<file path="config.mk">
export PLATFORM = asap7
export DESIGN_NAME = regfile_mp
export DESIGN_NICKNAME = d
export VERILOG_FILES = /design/src/rtl/regfile_mp.sv
export SDC_FILE = /design/constraint.sdc
export NUM_CORES = 2
export LEC_CHECK = 0
export BUFFER_PORTS_ARGS = -buffer_cell BUFx2_ASAP7_75t_R
export CAP_MARGIN = 20
export CORE_ASPECT_RATIO = 1.4
export CORE_UTILIZATION = 40
export CORNER = BC
export CTS_CLUSTER_DIAMETER = 40
export DETAILED_ROUTE_END_ITERATION = 7
export GPL_ROUTABILITY_DRIVEN = 0
export GPL_TIMING_DRIVEN = 0
export PLACE_DENSITY = 0.6
export SYNTH_ARGS = -nofsm -noshare
export SYNTH_HDL_FRONTEND = slang
export SYNTH_SLANG_ARGS = --single-unit
</file>
<file path="constraint.sdc">
# times in ps, capacitances in fF
create_clock -name clk -period 1605 [get_ports clk]
set_input_delay 321 -clock clk [delete_from_list [all_inputs] [get_ports clk]]
set_output_delay 321 -clock clk [all_outputs]
set_load 2 [all_outputs]
</file>
<file path="src/rtl/regfile_mp.sv">
// ---------------------------------------------------------------------------
// regfile_mp -- multi-ported register file with a per-register busy scoreboard.
//
// Purpose
//   COUNT registers of WORD_SIZE bits, with WRITE_PORTS write ports and
//   READ_PORTS read ports. When several write ports target the same register,
//   the highest-numbered port wins. Each register also has a "busy" bit.
//   busy_set marks a register as pending. Any accepted write clears that
//   register's busy bit, but a set in the same cycle takes precedence.
//   Optional features:
//     - a hard-wired zero register (ZERO_REG),
//     - forwarding of same-cycle write data and busy state to readers (BYPASS),
//     - a registered read path (READ_LATENCY = 1).
//
// Ports
//   clk        rising-edge clock
//   rst        asynchronous, active-high reset
//   en_write   [WRITE_PORTS]            per-port write enable
//   idx_write  [WRITE_PORTS*CB]         write index, port p at [p*CB +: CB]
//   data_in    [WRITE_PORTS*WORD_SIZE]  write data,  port p at [p*WORD_SIZE +: WORD_SIZE]
//   idx_read   [READ_PORTS*CB]          read index,  packed like idx_write
//   data_out   [READ_PORTS*WORD_SIZE]   read data,   packed like data_in
//   read_busy  [READ_PORTS]             busy bit of the register each port reads
//   busy_set   mark register busy_idx as pending
//   busy_idx   [CB]                     register to mark
//   busy_vec   [COUNT]                  full scoreboard
// ---------------------------------------------------------------------------
module regfile_mp #(
  parameter int WORD_SIZE    = 16,
  parameter int COUNT        = 32,
  parameter int READ_PORTS   = 2,
  parameter int WRITE_PORTS  = 2,
  parameter int ZERO_REG     = 0,
  parameter int BYPASS       = 1,
  parameter int READ_LATENCY = 0,
  localparam int CB          = $clog2(COUNT)
) (
  input  logic                            clk,
  input  logic                            rst,
  input  logic [WRITE_PORTS-1:0]          en_write,
  input  logic [WRITE_PORTS*CB-1:0]       idx_write,
  input  logic [WRITE_PORTS*WORD_SIZE-1:0] data_in,
  input  logic [READ_PORTS*CB-1:0]        idx_read,
  output logic [READ_PORTS*WORD_SIZE-1:0] data_out,
  output logic [READ_PORTS-1:0]           read_busy,
  input  logic                            busy_set,
  input  logic [CB-1:0]                   busy_idx,
  output logic [COUNT-1:0]                busy_vec
);

  // Architectural state and its next-edge value.
  logic [WORD_SIZE-1:0] mem_reg  [COUNT];
  logic [WORD_SIZE-1:0] mem_next [COUNT];
  logic [COUNT-1:0]     busy_reg;
  logic [COUNT-1:0]     busy_next;

  // -------------------------------------------------------------------------
  // Per-register write resolution and scoreboard update.
  // Ports are scanned in ascending order, so the highest enabled port that
  // matches is the one left standing. An index >= COUNT never matches any
  // register, which is how out-of-range writes are dropped.
  // -------------------------------------------------------------------------
  genvar gi;
  generate
    for (gi = 0; gi < COUNT; gi++) begin : g_reg
      localparam bit IS_ZERO = (ZERO_REG != 0) && (gi == 0);

      logic                 hit;
      logic [WORD_SIZE-1:0] wdata;
      logic                 busy_nxt;

      always_comb begin
        hit   = 1'b0;
        wdata = '0;
        for (int p = 0; p < WRITE_PORTS; p++) begin
          if (en_write[p] && (idx_write[p*CB +: CB] == CB'(gi))) begin
            hit   = 1'b1;
            wdata = data_in[p*WORD_SIZE +: WORD_SIZE];
          end
        end
        if (IS_ZERO) begin
          hit = 1'b0;
        end
      end

      // The set is applied after the write-clear so that it takes precedence.
      always_comb begin
        busy_nxt = busy_reg[gi];
        if (hit) begin
          busy_nxt = 1'b0;
        end
        if (busy_set && (busy_idx == CB'(gi))) begin
          busy_nxt = 1'b1;
        end
        if (IS_ZERO) begin
          busy_nxt = 1'b0;
        end
      end

      assign mem_next[gi]  = hit ? wdata : mem_reg[gi];
      assign busy_next[gi] = busy_nxt;
    end
  endgenerate

  always_ff @(posedge clk or posedge rst) begin
    if (rst) begin
      for (int r = 0; r < COUNT; r++) begin
        mem_reg[r] <= '0;
      end
      busy_reg <= '0;
    end else begin
      for (int r = 0; r < COUNT; r++) begin
        mem_reg[r] <= mem_next[r];
      end
      busy_reg <= busy_next;
    end
  end

  assign busy_vec = busy_reg;

  // -------------------------------------------------------------------------
  // Read ports.
  // With bypass enabled, the post-edge view (mem_next/busy_next) is read.
  // Otherwise the current state is read. Indices >= COUNT match nothing, so
  // they read 0. While reset is asserted, the forwarded values are forced to
  // 0 so that pending writes and sets cannot leak through the bypass path.
  // -------------------------------------------------------------------------
  generate
    for (gi = 0; gi < READ_PORTS; gi++) begin : g_rd
      logic [CB-1:0]        ridx;
      logic [WORD_SIZE-1:0] rdata;
      logic                 rbusy;

      assign ridx = idx_read[gi*CB +: CB];

      always_comb begin
        rdata = '0;
        rbusy = 1'b0;
        if (!rst) begin
          for (int r = 0; r < COUNT; r++) begin
            if (ridx == CB'(r)) begin
              rdata = (BYPASS != 0) ? mem_next[r]  : mem_reg[r];
              rbusy = (BYPASS != 0) ? busy_next[r] : busy_reg[r];
            end
          end
        end
      end

      if (READ_LATENCY == 0) begin : g_comb
        assign data_out[gi*WORD_SIZE +: WORD_SIZE] = rdata;
        assign read_busy[gi]                       = rbusy;
      end else begin : g_regd
        logic [WORD_SIZE-1:0] out_data_reg;
        logic                 out_busy_reg;

        always_ff @(posedge clk or posedge rst) begin
          if (rst) begin
            out_data_reg <= '0;
            out_busy_reg <= 1'b0;
          end else begin
            out_data_reg <= rdata;
            out_busy_reg <= rbusy;
          end
        end

        assign data_out[gi*WORD_SIZE +: WORD_SIZE] = out_data_reg;
        assign read_busy[gi]                       = out_busy_reg;
      end
    end
  endgenerate

endmodule

</file>
# == Word level (Yosys, flattened, before mapping) ==
# Index checks and enable logic that the tools add are counted.
# op_classes
addsub,0
multipliers,0
n_div,0
magnitude_cmp,0
eq_ne,155
n_shift,0
muxes,356
n_bitwise,0
n_reduce_logical,101
# ops
op,n
$mux W16,162
$eq A5 B5 Y1 const B,80
$eq A5 B4 Y1 const B,40
$mux W1,194
$eq A5 B3 Y1 const B,20
$logic_and A1 B1 Y1,96
$eq A5 B2 Y1 const B,10
$eq A5 B1 Y1 const B,5
$logic_not A5 Y1,5
# totals
ff_bits,544
latchBits,0
ramBits,0
mem_bits_ro,0
inputBits,62
output_inout_bits,66
n_memories,0

# == Depth between registers and ports, before layout ==
# logic_depth
ltp_word,39
ltp_mapped,16

# == Least setup slack after synthesis ==
# No wires, ideal clock.
# synth_timing
path_kind,input -> output
startpoint,input port rst
endpoint,output port read_busy[0]
arrival_time_ps,1133.3
t_required_ps,1284.0
slack_ps,150.7
cell_stages,5
n_path_buf,3
cell_sequence,BUFx2 INVx1 BUFx2 OA211x2 BUFx2
# synth_between
elab_chain_cells,1
# synth_lines
item,line,source
from (decl),39,"input logic rst,"
$mux W1,139,if (!rst) begin
to (decl),45,"output logic [READ_PORTS-1:0] read_busy,"
# Every way passes these cells.

==> metrics <==
vias per inst=10.77; Final Util=44.53%; clock sink count=544; net switching power=0.7363 mW; adder-cell share of the synthesized area=0%; startpoint types=input pin; post-synthesis register bit count=544; Clock Skews=0 ps; syn_area_per_cell=0.1354 um^2; proportion of layout cells with a drive suffix above 1=36.51%; Synthesis Warnings=1; Sequential Power Share=35.6%; minimum clock period=1067 ps; clock-pin transition on the worst setup and hold timing paths=16 ps; internal power=1.308 mW; core area=0.001475 mm^2; CP max-delay cell=NAND2x1; Hold Crit Class=flop to flop; XOR/XNOR Fraction of Synth Area=0%; CTS tree=built; P_leak=361.6 nW; Top Ports=128; WP data required=1284 ps; WL M2=8.027 mm; max reg flops=512; Final nets=5135; critical path arrival=746 ps; WL M4=4.633 mm; Slew @ Worst Pin=397.5 ps; max-slew violations=156; area leader, netlist=DFFASRHQNx1; M3 Wirelength=14.17 mm; Syn Inst Count=4390; Cell Rows=168; number of buffers added on ports=102; peak supply drop=1.957 mV; CTS Hold Buffers Added=0; Overflow after GRT=0; Power Dens Cells=3114 mW/mm^2; global-route wire length before repair=40.01 mm; Die Ht=47.60 um; Synth area leaders=DFFASRHQNx1 (35%), OA211x2 (8.0%), BUFx2 (5.9%); clock power share=24.4%; Simple-Gate Fraction of Synth Area=17.50%; RSZ-0062 raised after global routing=no; asr flop ratio synth=100.0%; initial cell density of the core=40.30%; failing checks=max-slew violations; antenna-violating nets left=0; setup bufs post-CTS=0; largest net degree at the start of global routing=115; Worst Setup Slack post-DPL=550.2 ps; status=finished, violations left; final period utilization=66.50%; DR pass1 iterations=5; Switching Share=36.01%; CP cell instances=BUFx2 -> INVx1 -> BUFx2 -> AND2x2 -> BUFx3 -> BUFx2 -> NAND2x1 -> BUFx2 -> NAND2x1 -> OA211x2 -> AO21x1 -> AO21x1 -> AO221x1 -> AO21x1 -> AO21x1 -> OA211x2 -> BUFx2; DR iter-0 viols=2552; synthesized area=594.2 um^2; WS Path Type=input pin to primary output; final setup fails=0; Worst Slack Setup Final=537.7 ps; post_cts resized=0; fmax=0.9370 GHz; htree depth=1; Comb pwr share=40.0%; CP endpoint kind=primary output; Yosys cell types=42; post-synthesis sequential area ratio=34.71%; Fin. Hold Viols=0; DR DRC count=0; commonest non-fill, non-tap cell in the layout=BUFx2; Wirelength per Cell=5.729 um; Post-synth top flop=DFFASRHQNx1; max layer used=M7; DR vias=59417; vias in the first global route=46188; max-cap check violation count=0; synthesis-to-finish area growth=10.52%; die area=0.001646 mm^2; Clock Tree Root=BUFx16f; Num CTS Buffers=30; Synth top area share=34.71%; final WL=31.61 mm; gr usage total=21.94%; compound-cell area share of the yosys netlist=39.69%; commonest cells after routing, fill and taps aside=BUFx2 (588), DFFASRHQNx1 (544), TIEHIx1 (544), OA211x2 (409), NAND2x1 (397); HPWL Detailed=23.98 mm; main combinational cell family by area after synthesis=compound AO/OA/AOI/OAI gates; Clock Latency Late Sink=80 ps; Chip Width=34.57 um; worst-path fanout max=10; max incr delay on CP=47 ps; final setup TNS=0 ps; CP dominant cell by count=BUFx2; Relative slew margins=-24.21%; diode count=0; Clock Path Buffers=3
[stage by stage]
step / total power [mW] / hold slack [ps] / std cells / cell area [um^2]
3_3_place_gp: 1.538 / 48.13 / 5456 / 637.7
2_1_floorplan: 1.341 / 47.02 / 4933 / 617.9
4_1_cts: 2.006 / 48.72 / 5517 / 656.4
3_5_place_dp: 1.522 / 48.40 / 5461 / 639.6
5_1_grt: 2.055 / 50.23 / 5518 / 656.7
6_report: 2.045 / 49.81 / 5518 / 656.7
[cells in the mapped netlist, types with 3 or more instances]
master       count
OAI22x1         19
OA21x2         248
OA221x2          3
AND3x1          71
INVx1          235
OA22x2          43
NOR2x1         106
AOI221x1        23
AO221x1        190
OR5x1           31
OA31x2          48
AO222x2         28
AND2x2         199
OAI21x1         81
AO31x2          23
AOI21x1        219
OR3x1           77
AOI22x1         18
OA211x2        409
BUFx3           23
AO22x1          42
AND4x1          36
AO21x1         357
AO22x2           3
OR2x2          148
AND5x1          21
OA222x2         12
DFFASRHQNx1    544
BUFx2          483
OA33x2          19
AOI211x1        23
OR4x1           60
NAND2x1        397
AO32x1         139
[critical path: cells and delay by family]
| family | cells | cell delay (ps) |
|---|---|---|
| compound gates | 7 | 156 |
| buf+inv | 7 | 167 |
| simple gates | 3 | 79 |
[layer usage]
layer | track usage, % | vias up
M1 | - | 17227
M2 | 39.19 | 32556
M3 | 42.12 | 7799
M4 | 8.279 | 1706
M5 | 17.86 | 75
M6 | 0.2304 | 54
M7 | 2.077 | -
[final cells by class]
type                            instances  area, um^2
Tie cell                              544       23.79
Tap cell                              421       12.28
Buffer                                509       37.73
Clock inverter                         12       1.604
Clock buffer                           44       15.16
Inverter                              238       10.48
Multi-Input combinational cell       3098       339.8
Timing Repair Buffer                  108       9.594
Fill cell                            7711       817.9
Sequential cell                       544       206.2
[kinds of logic after synthesis]
| group | after synthesis |
|---|---|
| AO/OA/AOI/OAI | 1947 |
| buffers and inverters | 747 |
| AND/OR/NAND/NOR | 1151 |
| other | 1 |
| flip-flops | 544 |
[path summary, 6_finish.rpt]
kind	start	to	slack, ps	cells past startpoint
max reg2reg	mem_reg[198]$_DFF_PP0_	mem_reg[198]$_DFF_PP0_	1462	4
min in group asynchronous	rst	mem_reg[10]$_DFF_PP0_	311	3
max in group asynchronous	rst	mem_reg[368]$_DFF_PP0_	960	5
max	idx_write[1]	data_out[24]	538	17
min	mem_reg[420]$_DFF_PP0_	mem_reg[420]$_DFF_PP0_	50	2
min reg2reg	mem_reg[420]$_DFF_PP0_	mem_reg[420]$_DFF_PP0_	50	2
[power groups by stage]
stage | clock network (mW) | registers [mW] | logic [mW]
floorplan | 0 | 0.744 | 0.597
global placement | 0 | 0.757 | 0.781
detailed placement | 0 | 0.737 | 0.785
CTS | 0.492 | 0.726 | 0.788
global route | 0.507 | 0.732 | 0.816
finish | 0.498 | 0.728 | 0.819
Note: power is estimated with default switching activity, not from simulation.
